--- src/rtl/dram_addr_gen.sv ---
// -----------------------------------------------------------------------------
// dram_addr_gen
//   Drains full blocks from eight reorder buffers into DRAM as a sequence of
//   fixed-length write bursts. A round-robin arbiter picks one ready buffer.
//   That buffer is then held for a whole block of BLOCK_WORDS 256-bit words.
//   The words are read one at a time and written out in bursts of BURST_LEN.
//   The write address is a free-running burst base address. It keeps its value
//   between blocks, so successive blocks land in consecutive address ranges.
//
// Parameters
//   BLOCK_WORDS : words drained per grant (multiple of BURST_LEN)
//   BURST_LEN   : words per DRAM write burst (1..16)
//
// Ports
//   clk, rst                 : clock; asynchronous active-high reset
//   triggering_time_stamp    : timestamp of first trigger (valid with status)
//   triggering_status        : trigger flag from global coordinator
//   BRAM_ready_mask[7:0]     : buffer i holds a full block
//   BRAM_rd_data[255:0]      : selected buffer read data, 1 cycle after request
//   BRAM_rd_request[7:0]     : one-hot read strobe for the granted buffer
//   BRAM_Sel[2:0]            : granted buffer index (external data mux)
//   DRAM_Wait_Request        : DRAM stall; word taken when enable & !wait
//   DRAM_Write_Enable        : write data valid
//   DRAM_Write_Burst_Begin   : first word of a burst
//   DRAM_Write_Burst_Count   : burst length (BURST_LEN while writing)
//   DRAM_Write_Addr[24:0]    : burst base address, word units
//   DRAM_Write_Data[255:0]   : write data
//   MASK_output              : address-mask pulse (optional feature)
//
// Build option
//   DRAM_ADDR_MASK_EN : when defined, a rising edge on triggering_status
//   captures the current write address and timestamp internally. It also
//   pulses MASK_output for one cycle. When undefined, MASK_output is tied to 0.
// -----------------------------------------------------------------------------
module dram_addr_gen #(
  parameter int BLOCK_WORDS = 128,
  parameter int BURST_LEN   = 16
) (
  input  logic         clk,
  input  logic         rst,
  input  logic [15:0]  triggering_time_stamp,
  input  logic         triggering_status,
  input  logic [7:0]   BRAM_ready_mask,
  input  logic [255:0] BRAM_rd_data,
  output logic [7:0]   BRAM_rd_request,
  output logic [2:0]   BRAM_Sel,
  input  logic         DRAM_Wait_Request,
  output logic         DRAM_Write_Enable,
  output logic         DRAM_Write_Burst_Begin,
  output logic [4:0]   DRAM_Write_Burst_Count,
  output logic [24:0]  DRAM_Write_Addr,
  output logic [255:0] DRAM_Write_Data,
  output logic         MASK_output
);

  localparam int NUM_BUF = 8;
  localparam int WCW     = $clog2(BLOCK_WORDS + 1);

  localparam logic [WCW-1:0] LAST_WORD = WCW'(BLOCK_WORDS - 1);
  localparam logic [4:0]     LAST_BEAT = 5'(BURST_LEN - 1);
  localparam logic [4:0]     BURST_CNT = 5'(BURST_LEN);
  localparam logic [24:0]    ADDR_STEP = 25'(BURST_LEN);

  if (BURST_LEN < 1 || BURST_LEN > 16 || (BLOCK_WORDS % BURST_LEN) != 0) begin : g_bad_cfg
    $error("dram_addr_gen: illegal BLOCK_WORDS/BURST_LEN combination");
  end

  typedef enum logic [2:0] {
    IDLE  = 3'd0,
    ARB   = 3'd1,
    RD    = 3'd2,
    LATCH = 3'd3,
    WR    = 3'd4,
    NEXT  = 3'd5
  } state_t;

  state_t         state;
  logic [2:0]     rr_ptr;     // last granted buffer
  logic [WCW-1:0] word_cnt;   // words completed in current block
  logic [4:0]     burst_cnt;  // position of the current word inside its burst

  // Round-robin grant: first ready buffer after the last grant, wrapping.
  // i runs 1..8, so the last granted buffer itself has the lowest priority.
  logic [2:0] grant;
  logic       grant_vld;

  always_comb begin
    grant     = '0;
    grant_vld = 1'b0;
    for (int i = 1; i <= NUM_BUF; i++) begin
      if (!grant_vld && BRAM_ready_mask[rr_ptr + 3'(i)]) begin
        grant     = rr_ptr + 3'(i);
        grant_vld = 1'b1;
      end
    end
  end

  // Every output is a register, so an asynchronous reset clears all of them
  // immediately. A block in flight is abandoned and is not resumed.
  always_ff @(posedge clk or posedge rst) begin
    if (rst) begin
      state                  <= IDLE;
      rr_ptr                 <= 3'd7;  // buffer 0 wins the first arbitration
      word_cnt               <= '0;
      burst_cnt              <= '0;
      BRAM_Sel               <= '0;
      BRAM_rd_request        <= '0;
      DRAM_Write_Enable      <= 1'b0;
      DRAM_Write_Burst_Begin <= 1'b0;
      DRAM_Write_Burst_Count <= '0;
      DRAM_Write_Addr        <= '0;
      DRAM_Write_Data        <= '0;
    end else begin
      case (state)
        IDLE: begin
          if (|BRAM_ready_mask) state <= ARB;
        end

        // The mask is sampled here only. Later mask changes cannot move
        // BRAM_Sel until the whole block has been drained.
        ARB: begin
          if (grant_vld) begin
            BRAM_Sel        <= grant;
            rr_ptr          <= grant;
            word_cnt        <= '0;
            burst_cnt       <= '0;
            BRAM_rd_request <= NUM_BUF'(1) << grant;  // high during RD only
            state           <= RD;
          end else begin
            state <= IDLE;
          end
        end

        RD: begin
          BRAM_rd_request <= '0;
          state           <= LATCH;
        end

        LATCH: begin
          DRAM_Write_Data        <= BRAM_rd_data;
          DRAM_Write_Enable      <= 1'b1;
          DRAM_Write_Burst_Begin <= (burst_cnt == 5'd0);
          DRAM_Write_Burst_Count <= BURST_CNT;
          state                  <= WR;
        end

        // Data, address and burst-begin are held until the DRAM takes the word.
        WR: begin
          if (!DRAM_Wait_Request) begin
            DRAM_Write_Enable      <= 1'b0;
            DRAM_Write_Burst_Begin <= 1'b0;
            DRAM_Write_Burst_Count <= '0;
            state                  <= NEXT;
          end
        end

        NEXT: begin
          word_cnt <= word_cnt + 1'b1;
          if (burst_cnt == LAST_BEAT) begin
            burst_cnt       <= '0;
            DRAM_Write_Addr <= DRAM_Write_Addr + ADDR_STEP;  // wraps at 2^25
          end else begin
            burst_cnt <= burst_cnt + 1'b1;
          end
          if (word_cnt == LAST_WORD) begin
            state <= IDLE;
          end else begin
            BRAM_rd_request <= NUM_BUF'(1) << BRAM_Sel;
            state           <= RD;
          end
        end

        default: state <= IDLE;
      endcase
    end
  end

`ifdef DRAM_ADDR_MASK_EN
  // Trigger edge detect. The captured address and timestamp are for an
  // address-masking stage that sits after this block.
  logic        trig_q;
  logic [24:0] mask_addr;
  logic [15:0] mask_ts;

  always_ff @(posedge clk or posedge rst) begin
    if (rst) begin
      trig_q      <= 1'b0;
      mask_addr   <= '0;
      mask_ts     <= '0;
      MASK_output <= 1'b0;
    end else begin
      trig_q      <= triggering_status;
      MASK_output <= triggering_status & ~trig_q;
      if (triggering_status && !trig_q) begin
        mask_addr <= DRAM_Write_Addr;
        mask_ts   <= triggering_time_stamp;
      end
    end
  end

  logic unused_mask_regs;
  assign unused_mask_regs = ^{mask_addr, mask_ts};
`else
  assign MASK_output = 1'b0;

  logic unused_trig;
  assign unused_trig = ^{triggering_status, triggering_time_stamp};
`endif

endmodule

--- config.mk ---
export PLATFORM = asap7
export DESIGN_NAME = dram_addr_gen
export DESIGN_NICKNAME = d
export VERILOG_FILES = /design/src/rtl/dram_addr_gen.sv
export SDC_FILE = /design/constraint.sdc
export NUM_CORES = 1
export LEC_CHECK = 0
export ABC_CLOCK_PERIOD_IN_PS = 1350
export BUFFER_PORTS_ARGS = -buffer_cell BUFx2_ASAP7_75t_R
export CAP_MARGIN = 20
export CORE_ASPECT_RATIO = 0.5
export CORE_MARGIN = 1.5
export CORE_UTILIZATION = 40
export CORNER = BC
export DETAILED_ROUTE_END_ITERATION = 16
export PLACE_DENSITY = 0.67
export SLEW_MARGIN = 20
export SYNTH_ARGS = -nofsm -noshare
export SYNTH_HDL_FRONTEND = slang
export SYNTH_SLANG_ARGS = --single-unit
--- constraint.sdc ---
# times in ps, capacitances in fF
create_clock -name clk -period 1350 [get_ports clk]
set_clock_uncertainty 10 [all_clocks]
set_input_delay 135 -clock clk [delete_from_list [all_inputs] [get_ports clk]]
set_output_delay 135 -clock clk [all_outputs]
set_load 5 [all_outputs]
-- After elaboration in Yosys (flattened, before gate mapping)
Cells that the tools add are included.
- register bits after elaboration: 318
- input bits: 284
- output and inout port bits: 300
- logic and storage cells: 118
- add/sub/neg operators: 10
- $lt $le $gt $ge: 8
- equal/unequal tests: 11
- shift operators: 2
- muxes and demuxes: 50
- reductions and logical operators: 26
- operators with widths (kind ; number):
    < comparator 3 x 4 -> 1 bit (second input constant) ; 8
    two-way mux 3 bit ; 10
    adder 25 x 5 -> 25 bit (second input constant) ; 1
    binary-select mux 1 bit (select 3 bit) ; 8
    two-way mux 8 bit ; 3
    case mux 8 bit (3 select lines) ; 1
    case mux 5 bit (2 select lines) ; 2
    case mux 3 bit (6 select lines) ; 1
    two-way mux 1 bit ; 17
    case mux 8 bit (2 select lines) ; 1
    << shifter 1 x 3 -> 8 bit (first input constant) ; 2
    two-way mux 5 bit ; 3
    adder 3 bit (second input constant) ; 4
    AND reduction 2 bit ; 5
    adder 8 x 1 -> 8 bit (second input constant) ; 1
    == test 8 x 7 -> 1 bit (second input constant) ; 1
    != test 2 bit (second input constant) ; 4
    OR reduction 8 bit ; 1
    logical AND 1 bit ; 7
    zero test 1 bit ; 7
    adder 3 x 2 -> 3 bit (second input constant) ; 2
    == test 3 x 2 -> 1 bit (second input constant) ; 2
    == test 3 bit (second input constant) ; 2
    adder 5 x 1 -> 5 bit (second input constant) ; 1
    other kinds (10) ; 13

-- Longest topological paths before layout
Gate-level depths: netlist of run 1.
- depth in word-level cells: 28
- gate-level depth with buffers: 11
- depth with buffers taken out: 9

-- Least setup slack after synthesis of run 1
Ideal clock, no wire load.
- path type: input to register
- start point: in BRAM_ready_mask[6]
- end point: reg word_cnt[3]
- setup time: 14.7 ps
- data arrival time: 350.3 ps
- data required time: 1325.3 ps
- path slack: 975.0 ps
- stages: 10
- path buffers: 1
- path through: NAND2x1 OA211x2 OR3x1 AND4x1 AND2x2 AO21x1 BUFx2 OR4x1 XOR2x2 AND2x2
- longest elaborated chain between the ends: 26
- elaborated cells between the ends (all ways): 40
- those cells by class: eq/ne: 1; mux: 24; reduce/logical: 15
- RTL lines (element ; line ; RTL):
    start, declared ; 43 ; input logic [7:0] BRAM_ready_mask,
    binary-select mux 1 bit (select 3 bit) ; 91 ; if (!grant_vld && BRAM_ready_mask[rr_ptr + 3'(i)]) begin
    two-way mux 1 bit (implied by the code) ; 91 ;
    two-way mux 1 bit ; 91 ;
    zero test 1 bit ; 91 ;
    logical AND 1 bit ; 91 ;
    two-way mux 1 bit ; 91 ;
    zero test 1 bit ; 91 ;
    logical AND 1 bit ; 91 ;
    (+10 left out) ; - ;
    zero test 1 bit ; 91 ;
    logical AND 1 bit ; 91 ;
    two-way mux 1 bit ; 91 ;
    zero test 1 bit ; 91 ;
    logical AND 1 bit ; 91 ;
    two-way mux 1 bit * ; 91 ;
    != test 2 bit (no source line) * ; - ;
    AND reduction 2 bit (no source line) * ; - ;
    end signal, assigned ; 158 ; word_cnt <= word_cnt + 1'b1;
    end, declared ; 79 ; logic [WCW-1:0] word_cnt;
Mark *: on every way between the ends. The rest lies on a longest branch, timed or not. The select of a mux whose other input is x is not followed.
A chain may end at the register's enable or synchronous reset.

-- Final worst setup path of run 1
- start point: reg state[2]
- end point: reg DRAM_Write_Data[177]
- longest elaborated chain between the ends: 1
- RTL lines (element ; line ; RTL):
    start, declared ; 77 ; state_t state;
    start signal, assigned ; 102 ; state <= IDLE;
    start signal, assigned ; 116 ; if (|BRAM_ready_mask) state <= ARB;
    start signal, assigned ; 128 ; state <= RD;
    == test 3 x 2 -> 1 bit ; 114 ; case (state)
    end signal, assigned ; 140 ; DRAM_Write_Data <= BRAM_rd_data;
    end, declared ; 52 ; output logic [255:0] DRAM_Write_Data,
Every way passes these cells.

==> results of run 1 <==
==> worst max-delay path: stages (launching register included) <==
cell and delay [ps]:
DFFASRHQNx1 66, INVx1 32, OR3x4 62, INVx3 61, BUFx16f 32, BUFx6f 36, OA21x2 37
==> cells in the final DEF, fill, tap and decap left out, types with 3 or more instances in the layout <==
master / Yosys / routed
BUFx8: 0 / 6
OR3x1: 26 / 25
AOI21x1: 8 / 8
AND3x1: 13 / 13
OR2x2: 261 / 261
OR3x4: 4 / 5
NOR3x1: 12 / 12
XNOR2x2: 17 / 17
OA211x2: 22 / 22
NOR2x1: 7 / 7
AO32x1: 9 / 9
TIEHIx1: 1 / 309
OA21x2: 269 / 269
DFFASRHQNx1: 309 / 309
OR4x1: 8 / 8
AND4x1: 6 / 6
BUFx16f: 0 / 18
AND2x2: 18 / 18
OAI21x1: 17 / 17
AOI211x1: 3 / 3
BUFx6f: 1 / 4
AO21x1: 9 / 9
BUFx12: 0 / 4
NAND2x1: 20 / 20
INVx1: 314 / 312
BUFx2: 76 / 557
OR3x2: 3 / 3
TIELOx1: 1 / 9
==> power by group through the flow <==
| stage | Combinational (mW) | Sequential (mW) | Clock (mW) |
|---|---|---|---|
| after detailed placement | 1.21 | 0.649 | 0 |
| after CTS | 1.22 | 0.641 | 0.264 |
| after floorplan | 0.954 | 0.643 | 0 |
| after global placement | 1.21 | 0.648 | 0 |
| after global routing | 1.26 | 0.647 | 0.273 |
| final | 1.21 | 0.639 | 0.262 |
==> sequential cells by signal, summed over array words and instances, names as in the netlist <==
signal,cells
DRAM_Write_Burst_Begin,1
state,3
DRAM_Write_Addr,21
burst_cnt,5
DRAM_Write_Data,256
DRAM_Write_Burst_Count,1
word_cnt,8
BRAM_rd_request,8
BRAM_Sel,3
rr_ptr,3
==> kinds of logic (layout without fill, tap and decap cells) <==
group	after synthesis	count (layout)	share of synthesized area
compound gates	344	344	0.173
xor+xnor	21	21	0.0160
buf+inv	391	909	0.0917
flops	309	309	0.553
other cells	2	318	0.000413
simple gates	384	384	0.166
==> metrics by stage <==
stage	std cells	hold WS (ps)	worst slack (ps)	instance area [um^2]	power, mW
after detailed placement	2402	29.0	936	266	1.86
final	2433	28.7	892	274	2.11
after floorplan	1767	27.0	405	226	1.60
after CTS	2430	29.1	940	273	2.12
after global placement	2401	28.5	935	266	1.86
after global routing	2433	30.6	906	274	2.18
==> cell type report <==
type,count,share of cell area
well taps,148,0.0157
clock inverters,4,0.00234
clock buffers,24,0.0236
tie cells,318,0.0507
multi-input cells,749,0.275
inverters,314,0.0503
repair buffers,567,0.156
flip-flops and latches,309,0.427
==> metal layers <==
| metal | vias up | track usage | wire, um |
|---|---|---|---|
| M6 | 0 | 0 | 0 |
| M1 | 5793 | - | - |
| M3 | 1080 | 0.202 | 2780 |
| M2 | 8352 | 0.185 | 1750 |
| M5 | 0 | 0.0879 | 999 |
| M4 | 604 | 0.0251 | 438 |
| M7 | - | 0 | 0 |
==> worst max path at each step <==
stage                  start                   end  slack, ps  cells past startpoint
finish              state[2]  DRAM_Write_Data[177]        892                      6
CTS                 state[2]  DRAM_Write_Data[188]        940                      5
global route        state[2]  DRAM_Write_Data[192]        906                      6
floorplan                rst             rr_ptr[0]        405                      1
global placement    state[2]  DRAM_Write_Data[184]        935                      5
detailed placement  state[2]  DRAM_Write_Data[193]        936                      5
==> results.sh, run 1 <==
export IMPL_fp_row_count=59
export IMPL_die_y_um=19.3
export IMPL_first_global_vias=14800
export IMPL_place_gp_congestion=0.583
export IMPL_worstReg2RegEnd="DRAM_Write_Data[177]"
export IMPL_fmax_ghz=2.18
export IMPL_hold_viol=0
export IMPL_crit_path_start_kind="flop"
export IMPL_seqPwrFrac=0.302
export IMPL_postCtsHoldBufs=0
export IMPL_antenna_cells=0
export IMPL_ys_ff_latch=309
export IMPL_endpoint_kind="flop"
export IMPL_core_um2=518
export IMPL_vias_per_cell=6.51
export IMPL_synth_area_leaders="DFFASRHQNx1 (55%), OA21x2 (13%), OR2x2 (11%)"
export IMPL_synth_top_area_share=0.553
export IMPL_clockBufferDepth=3
export IMPL_drtPass1Iterations=4
export IMPL_synth_cells=1451
export IMPL_net_switching_power_mw=0.871
export IMPL_power_leakage_nw=143
export IMPL_dpl_hpwl_um=4670
export IMPL_yosys_warnings=1
export IMPL_synth_cell_types=37
export IMPL_crit_fanout=119
export IMPL_path_clk_slew_ps=19
export IMPL_cts_tree="built"
export IMPL_clkSinkCount=309
export IMPL_p_clk_frac=0.124
export IMPL_cts_resized=0
export IMPL_initial_core_util=0.409
export IMPL_synthesis_area_um2=212
export IMPL_drc=0
export IMPL_die_area_um2=685
export IMPL_grt_overflow=0
export IMPL_routedWlPerCell_um=2.45
export IMPL_relSlewSlack=0.253
export IMPL_multi_input_area_um2=75.3
export IMPL_seq_area_um2=117
export IMPL_synth_async_reset_ratio=1.00
export IMPL_synth_seq_area_share=0.553
export IMPL_crit_required_ps=1388
export IMPL_fin_util=0.530
export IMPL_cts_max_level=1
export IMPL_wirelength_um=5970
export IMPL_area_growth_pct=29.4
export IMPL_whs_endpoint="BRAM_Sel[0]"
export IMPL_worst_hold_path_type="flop to flop"
export IMPL_outcome="finished clean"
export IMPL_power_density_nw_per_um2=7710
export IMPL_internal_power_mw=1.24
export IMPL_cp_data_arrival_time_ps=496
export IMPL_grt_max_degree=138
export IMPL_yosysMostFrequentCell="INVx1"
export IMPL_fin_nets=2559
export IMPL_synth_common_cells="INVx1 (314), DFFASRHQNx1 (309), OA21x2 (269), OR2x2 (261), BUFx2 (76)"
export IMPL_ir_worst_vdd_mv=2.94
export IMPL_drt_initial_drc_count=352
export IMPL_hold_path_depth=1
export IMPL_fill_cells=2919
export IMPL_period_share=0.339
export IMPL_ant_nets=0
export IMPL_reg2reg_slack_ps=892
export IMPL_synth_avg_cell_area_um2=0.146
export IMPL_p_sw_frac=0.412
export IMPL_insertion_delay_ps=67
export IMPL_rr_startpoint="state[2]"
export IMPL_path_class="flop to flop"
export IMPL_grt_usage=0.101
export IMPL_r2r_cells=6
export IMPL_setup_viol=0
export IMPL_finalMaxSlewViolations=0
export IMPL_drive_gt1_frac=0.526
export IMPL_port_buffers=557
export IMPL_vias=15800
export IMPL_hp_start="BRAM_Sel[0]"
export IMPL_rsz0062_at_grt="false"
export IMPL_combPwrFrac=0.574
export IMPL_drv_cap=0
export IMPL_die_w_um=35.5
export IMPL_cts_setup_buffers=0
export IMPL_grt_pass1_wl_um=8620
export IMPL_root_buffer="BUFx8"
export IMPL_cts_buffers=16
export IMPL_period_minus_slack_ps=458
export IMPL_synthFlopType="DFFASRHQNx1"
export IMPL_tightest_slew_ps=239
export IMPL_tns_ps=0
export IMPL_synth_area_leader_cell="DFFASRHQNx1"
export IMPL_io_pins=584
Power figures use the tool's default switching activity.
==> inputs of run 2 (changes only) <==
ABC_CLOCK_PERIOD_IN_PS = 430   (was 1350)
clock period = 430 ps   (was 1350 ps; I/O delays follow)
==> run 2 against run 1 <==
  * Non-clock buffer count is 402 higher
  * Clock power grew to 3.0 times the previous value
  * Cell count is 17% higher
  * Maximum frequency is 21% higher
  * Die area stayed put
==> results.sh, run 2 (synthesis results as in run 1) <==
export IMPL_power_leakage_nw=160
export IMPL_p_clk_frac=0.116
export IMPL_slowest_stage="DFFASRHQNx1"
export IMPL_crit_path_start_kind="flop"
export IMPL_reg_top3="DRAM_Write_Data x256, DRAM_Write_Addr x21"
export IMPL_clockBufferDepth=3
export IMPL_fp_row_count=59
export IMPL_drive_gt1_frac=0.597
export IMPL_die_area_um2=685
export IMPL_insertion_delay_ps=66
export IMPL_ir_worst_vdd_mv=11.0
export IMPL_total_power_mw=6.69
export IMPL_critPathLaunch="burst_cnt[0]"
export IMPL_seqPwrFrac=0.295
export IMPL_finalMaxSlewViolations=0
export IMPL_fmax_ghz=2.65
export IMPL_initial_core_util=0.409
export IMPL_die_w_um=35.5
export IMPL_cts_buffers=16
export IMPL_path_clk_slew_ps=16
export IMPL_vias_per_cell=6.24
export IMPL_period_share=0.878
export IMPL_p_sw_frac=0.412
export IMPL_net_switching_power_mw=2.76
export IMPL_layout_common_cells="BUFx2 (952), INVx1 (312), DFFASRHQNx1 (309), TIEHIx1 (309), OA21x2 (269)"
export IMPL_clkSinkCount=309
export IMPL_outcome="finished clean"
export IMPL_endpoint_kind="flop"
export IMPL_vias=17700
export IMPL_rsz0062_at_grt="false"
export IMPL_cp_top_family="simple AND/OR/NAND/NOR gates"
export IMPL_first_global_vias=16600
export IMPL_hold_viol=0
export IMPL_cts_setup_buffers=0
export IMPL_crit_path_cell_trace="OR3x1 > OR5x2 > OR3x2 > OR4x2 > OR3x2 > OR5x1 > OR2x2 > OR4x1 > XNOR2x1"
export IMPL_setup_viol=0
export IMPL_grt_overflow=0
export IMPL_relSlewSlack=0.212
export IMPL_r2r_cells=9
export IMPL_grt_pass1_wl_um=9030
export IMPL_crit_required_ps=473
export IMPL_hp_start="BRAM_rd_data[7]"
export IMPL_cts_max_level=1
export IMPL_drv_cap=0
export IMPL_ant_nets=0
export IMPL_antenna_cells=0
export IMPL_fill_cells=2723
export IMPL_root_buffer="BUFx8"
export IMPL_worst_hold_path_type="primary input to flop"
export IMPL_internal_power_mw=3.93
export IMPL_multi_input_area_um2=75.3
export IMPL_dpl_hpwl_um=4690
export IMPL_combPwrFrac=0.588
export IMPL_path_depth=9
export IMPL_area_growth_pct=43.0
export IMPL_seq_area_um2=117
export IMPL_rr_startpoint="burst_cnt[0]"
export IMPL_critPathBufInv=0
export IMPL_reg2reg_slack_ps=53
export IMPL_dp_cells=2412
export IMPL_die_y_um=19.3
export IMPL_grt_max_degree=149
export IMPL_drc=0
export IMPL_tns_ps=0
export IMPL_period_minus_slack_ps=377
export IMPL_cts_tree="built"
export IMPL_io_pins=584
export IMPL_drt_initial_drc_count=432
export IMPL_max_stage_delay_ps=62
export IMPL_place_gp_congestion=0.598
export IMPL_largest_reg_flops=256
export IMPL_grt_usage=0.104
export IMPL_port_buffers=557
export IMPL_regMostFlops="DRAM_Write_Data"
export IMPL_core_um2=518
export IMPL_worstReg2RegEnd="DRAM_Write_Addr[24]"
export IMPL_drtPass1Iterations=4
export IMPL_cp_common_cell="OR3x2"
export IMPL_cp_data_arrival_time_ps=420
export IMPL_path_class="flop to flop"
export IMPL_routedWlPerCell_um=2.20
export IMPL_tightest_slew_ps=252
export IMPL_fin_nets=2961
export IMPL_power_density_nw_per_um2=22100
export IMPL_crit_fanout=8
export IMPL_final_cells=2835
export IMPL_endpoint="DRAM_Write_Addr[24]"
export IMPL_wirelength_um=6240
export IMPL_layout_cells_most_common="BUFx2"
[run 2: timing repair]
| item | in CTS | in global routing |
|---|---|---|
| hold buffers | 347 | 46 |
| gates resized for setup | 0 | 0 |
| endpoints found under the hold margin | 258 | 71 |
[run 2: tightest hold or removal path: cells and delay by family]
family / cells / cell delay, ps
buffers and inverters: 2 / 22
and+or+nand+nor: 1 / 15
AOI/OAI and AO/OA: 1 / 11
[run 2: worst min path at each step]
stage,slack (ps),end,depth (start not counted)
6_report,3,DRAM_Write_Data[7],4
5_1_grt,-0.2,DRAM_Write_Data[30],4
4_1_cts,0.004,DRAM_Write_Data[95],4
3_5_place_dp,28,BRAM_Sel[0],1
3_3_place_gp,28,BRAM_Sel[0],1
2_1_floorplan,27,BRAM_Sel[0],1
[run 2: metal layers]
layer | share of wire | global-route usage | wire length [um]
M7 | 0 | 0 | 0
M6 | 0 | 0 | 0
M5 | 0.12 | 0.0593 | 722
M4 | 0.077 | 0.0204 | 483
M3 | 0.52 | 0.235 | 3260
M2 | 0.28 | 0.194 | 1770
[run 2: power groups by stage]
| stage | combinational, mW | sequential [mW] | clock [mW] |
|---|---|---|---|
| detailed placement | 3.83 | 2.01 | 0 |
| global route | 4.08 | 1.99 | 0.815 |
| CTS | 3.92 | 1.98 | 0.790 |
| finish | 3.93 | 1.98 | 0.779 |
| floorplan | 3.00 | 1.99 | 0 |
| global placement | 3.83 | 2.00 | 0 |
[run 2: stage by stage]
stage	util	setup slack, ps	hold slack [ps]	instance area [um^2]
2_1_floorplan	-	75.7	27.0	226
3_5_place_dp	0.516	56.3	28.5	267
5_1_grt	0.585	44.8	-0.233	303
4_1_cts	0.577	54.0	0.00401	299
3_3_place_gp	0.516	58.2	28.3	267
6_report	0.585	52.7	2.95	303
[run 2: layout make-up]
class	instances	share of cell area
clock buffers	24	0.0201
clock inverters	4	0.00188
inverters	314	0.0457
multi-input cells	749	0.249
flip-flops and latches	309	0.387
well taps	148	0.0142
tie cells	318	0.0459
repair buffers	969	0.237
==> inputs of run 3 (changes only) <==
CORE_UTILIZATION = 30   (was 40)
HOLD_SLACK_MARGIN = 8.0   (was not set)
PLACE_DENSITY = not set   (was 0.67)
==> run 3 against run 2 <==
  * Critical path depth stayed put
  * Total power is 2.0% higher
  * Combinational power is 2% higher
  * Via count is 4.9% higher
  * Routed wire length is 7.9% higher
==> results.sh, run 3 (synthesis results as in run 1) <==
export IMPL_port_buffers=557
export IMPL_reg_top3="DRAM_Write_Data x256, DRAM_Write_Addr x21"
export IMPL_power_leakage_nw=171
export IMPL_max_stage_delay_ps=60
export IMPL_routedWlPerCell_um=2.21
export IMPL_die_y_um=21.8
export IMPL_grt_pass1_wl_um=9870
export IMPL_crit_path_start_kind="flop"
export IMPL_outcome="finished clean"
export IMPL_rsz0062_at_grt="false"
export IMPL_slowest_stage="DFFASRHQNx1"
export IMPL_net_switching_power_mw=2.83
export IMPL_cts_tree="built"
export IMPL_vias_per_cell=6.10
export IMPL_internal_power_mw=4.00
export IMPL_cp_top_family="simple AND/OR/NAND/NOR gates"
export IMPL_drt_initial_drc_count=348
export IMPL_grt_max_degree=142
export IMPL_core_um2=699
export IMPL_fin_util=0.455
export IMPL_tightest_slew_ps=237
export IMPL_drv_cap=0
export IMPL_drive_gt1_frac=0.622
export IMPL_ir_worst_vdd_mv=6.17
export IMPL_clkSinkCount=309
export IMPL_ant_nets=0
export IMPL_p_clk_frac=0.122
export IMPL_cp_common_cell="OR3x2"
export IMPL_cts_resized=0
export IMPL_path_class="flop to flop"
export IMPL_cp_data_arrival_time_ps=421
export IMPL_vias=18600
export IMPL_drtPass1Iterations=4
export IMPL_die_w_um=40.6
export IMPL_first_global_vias=17800
export IMPL_initial_core_util=0.303
export IMPL_drc=0
export IMPL_cts_max_level=1
export IMPL_relSlewSlack=0.260
export IMPL_p_sw_frac=0.414
export IMPL_period_minus_slack_ps=379
export IMPL_antenna_cells=0
export IMPL_fp_row_count=69
export IMPL_crit_fanout=8
export IMPL_wirelength_um=6730
export IMPL_regMostFlops="DRAM_Write_Data"
export IMPL_io_pins=584
export IMPL_area_growth_pct=50.0
export IMPL_layout_common_cells="BUFx2 (1,130), INVx1 (312), DFFASRHQNx1 (309), TIEHIx1 (309), OA21x2 (269)"
export IMPL_dpl_hpwl_um=4980
export IMPL_root_buffer="BUFx8"
export IMPL_critPathBufInv=0
export IMPL_power_density_nw_per_um2=21500
export IMPL_insertion_delay_ps=69
export IMPL_period_share=0.880
export IMPL_hold_viol=0
export IMPL_grt_overflow=0
export IMPL_fmax_ghz=2.64
export IMPL_setup_viol=0
export IMPL_die_area_um2=884
export IMPL_finalMaxSlewViolations=0
export IMPL_layout_cells_most_common="BUFx2"
export IMPL_crit_required_ps=472
export IMPL_grt_usage=0.0881
export IMPL_clockBufferDepth=3
export IMPL_combPwrFrac=0.589
export IMPL_fin_nets=3142
export IMPL_path_clk_slew_ps=17
export IMPL_worst_hold_path_type="primary input to flop"
export IMPL_endpoint_kind="flop"
export IMPL_crit_path_cell_trace="OR3x1 > OR5x2 > OR3x2 > OR4x2 > OR3x2 > OR5x1 > OR2x2 > OR4x1 > XNOR2x1"
export IMPL_seqPwrFrac=0.289
export IMPL_place_gp_congestion=0.579
export IMPL_holdWs_ps=10.2
export IMPL_tns_ps=0
export IMPL_cts_buffers=17
export IMPL_largest_reg_flops=256
==> run 3: cell count changes in the layout (fill, tap and decap cells not counted), moves of 2 or more <==
cell	change
BUFx8	-2
BUFx12	+2
BUFx3	+2
BUFx2	+178
==> run 3: power by group through the flow <==
| stage | clock network, mW | logic, mW | registers [mW] |
|---|---|---|---|
| floorplan | 0 | 3.00 | 1.99 |
| CTS | 0.839 | 4.00 | 1.98 |
| finish | 0.830 | 4.02 | 1.97 |
| global placement | 0 | 3.86 | 2.00 |
| detailed placement | 0 | 3.86 | 2.01 |
| global route | 0.870 | 4.17 | 1.99 |
==> run 3: tightest hold or removal path, delay by kind of cell <==
family | cells | cell delay (ps)
AO/OA/AOI/OAI | 1 | 11
buffers and inverters | 3 | 34
AND/OR/NAND/NOR | 1 | 15
==> run 3: final cells by class <==
cell class	instances	area, um^2
flip-flops and latches	309	117
inverters	314	13.8
well taps	173	5.04
repair buffers	1149	85.3
tie cells	318	13.9
multi-input cells	749	75.3
clock inverters	5	1.06
clock buffers	25	6.28
fillers	3537	381
==> run 3: metrics by stage <==
stage	power [mW]	cell area, um^2	setup WS (ps)	std cells
after floorplan	4.99	226	75.7	1767
after global placement	5.86	268	56.9	2440
after detailed placement	5.87	268	56.1	2440
after CTS	6.81	312	52.9	2966
after global routing	7.03	318	45.5	3042
final	6.82	318	51.4	3042
==> run 3: worst paths after layout <==
| path | startpoint | to | slack [ps] | depth (start not counted) |
|---|---|---|---|---|
| hold reg to reg | BRAM_Sel[0] | BRAM_Sel[0] | 28 | 1 |
| setup reg to reg | burst_cnt[0] | DRAM_Write_Addr[24] | 51 | 9 |
| setup / recovery | burst_cnt[0] | DRAM_Write_Addr[24] | 51 | 9 |
| min in group asynchronous | rst | DRAM_Write_Data[106] | 19 | 6 |
| hold / removal | BRAM_rd_data[141] | DRAM_Write_Data[141] | 10 | 5 |
| max in group asynchronous | rst | DRAM_Write_Data[224] | 253 | 7 |
==> run 3: repair_timing <==
action	CTS	global route
hold endpoints to repair	285	85
hold buffers	496	74
setup buffers	0	0
==> run 3: per-layer routing <==
metal	vias up	global-route usage	routed length, um
M7	-	0	0
M6	0	0	0
M5	0	0.0464	690
M4	608	0.0206	487
M3	1231	0.202	3600
M2	9768	0.158	1950
M1	6958	-	-
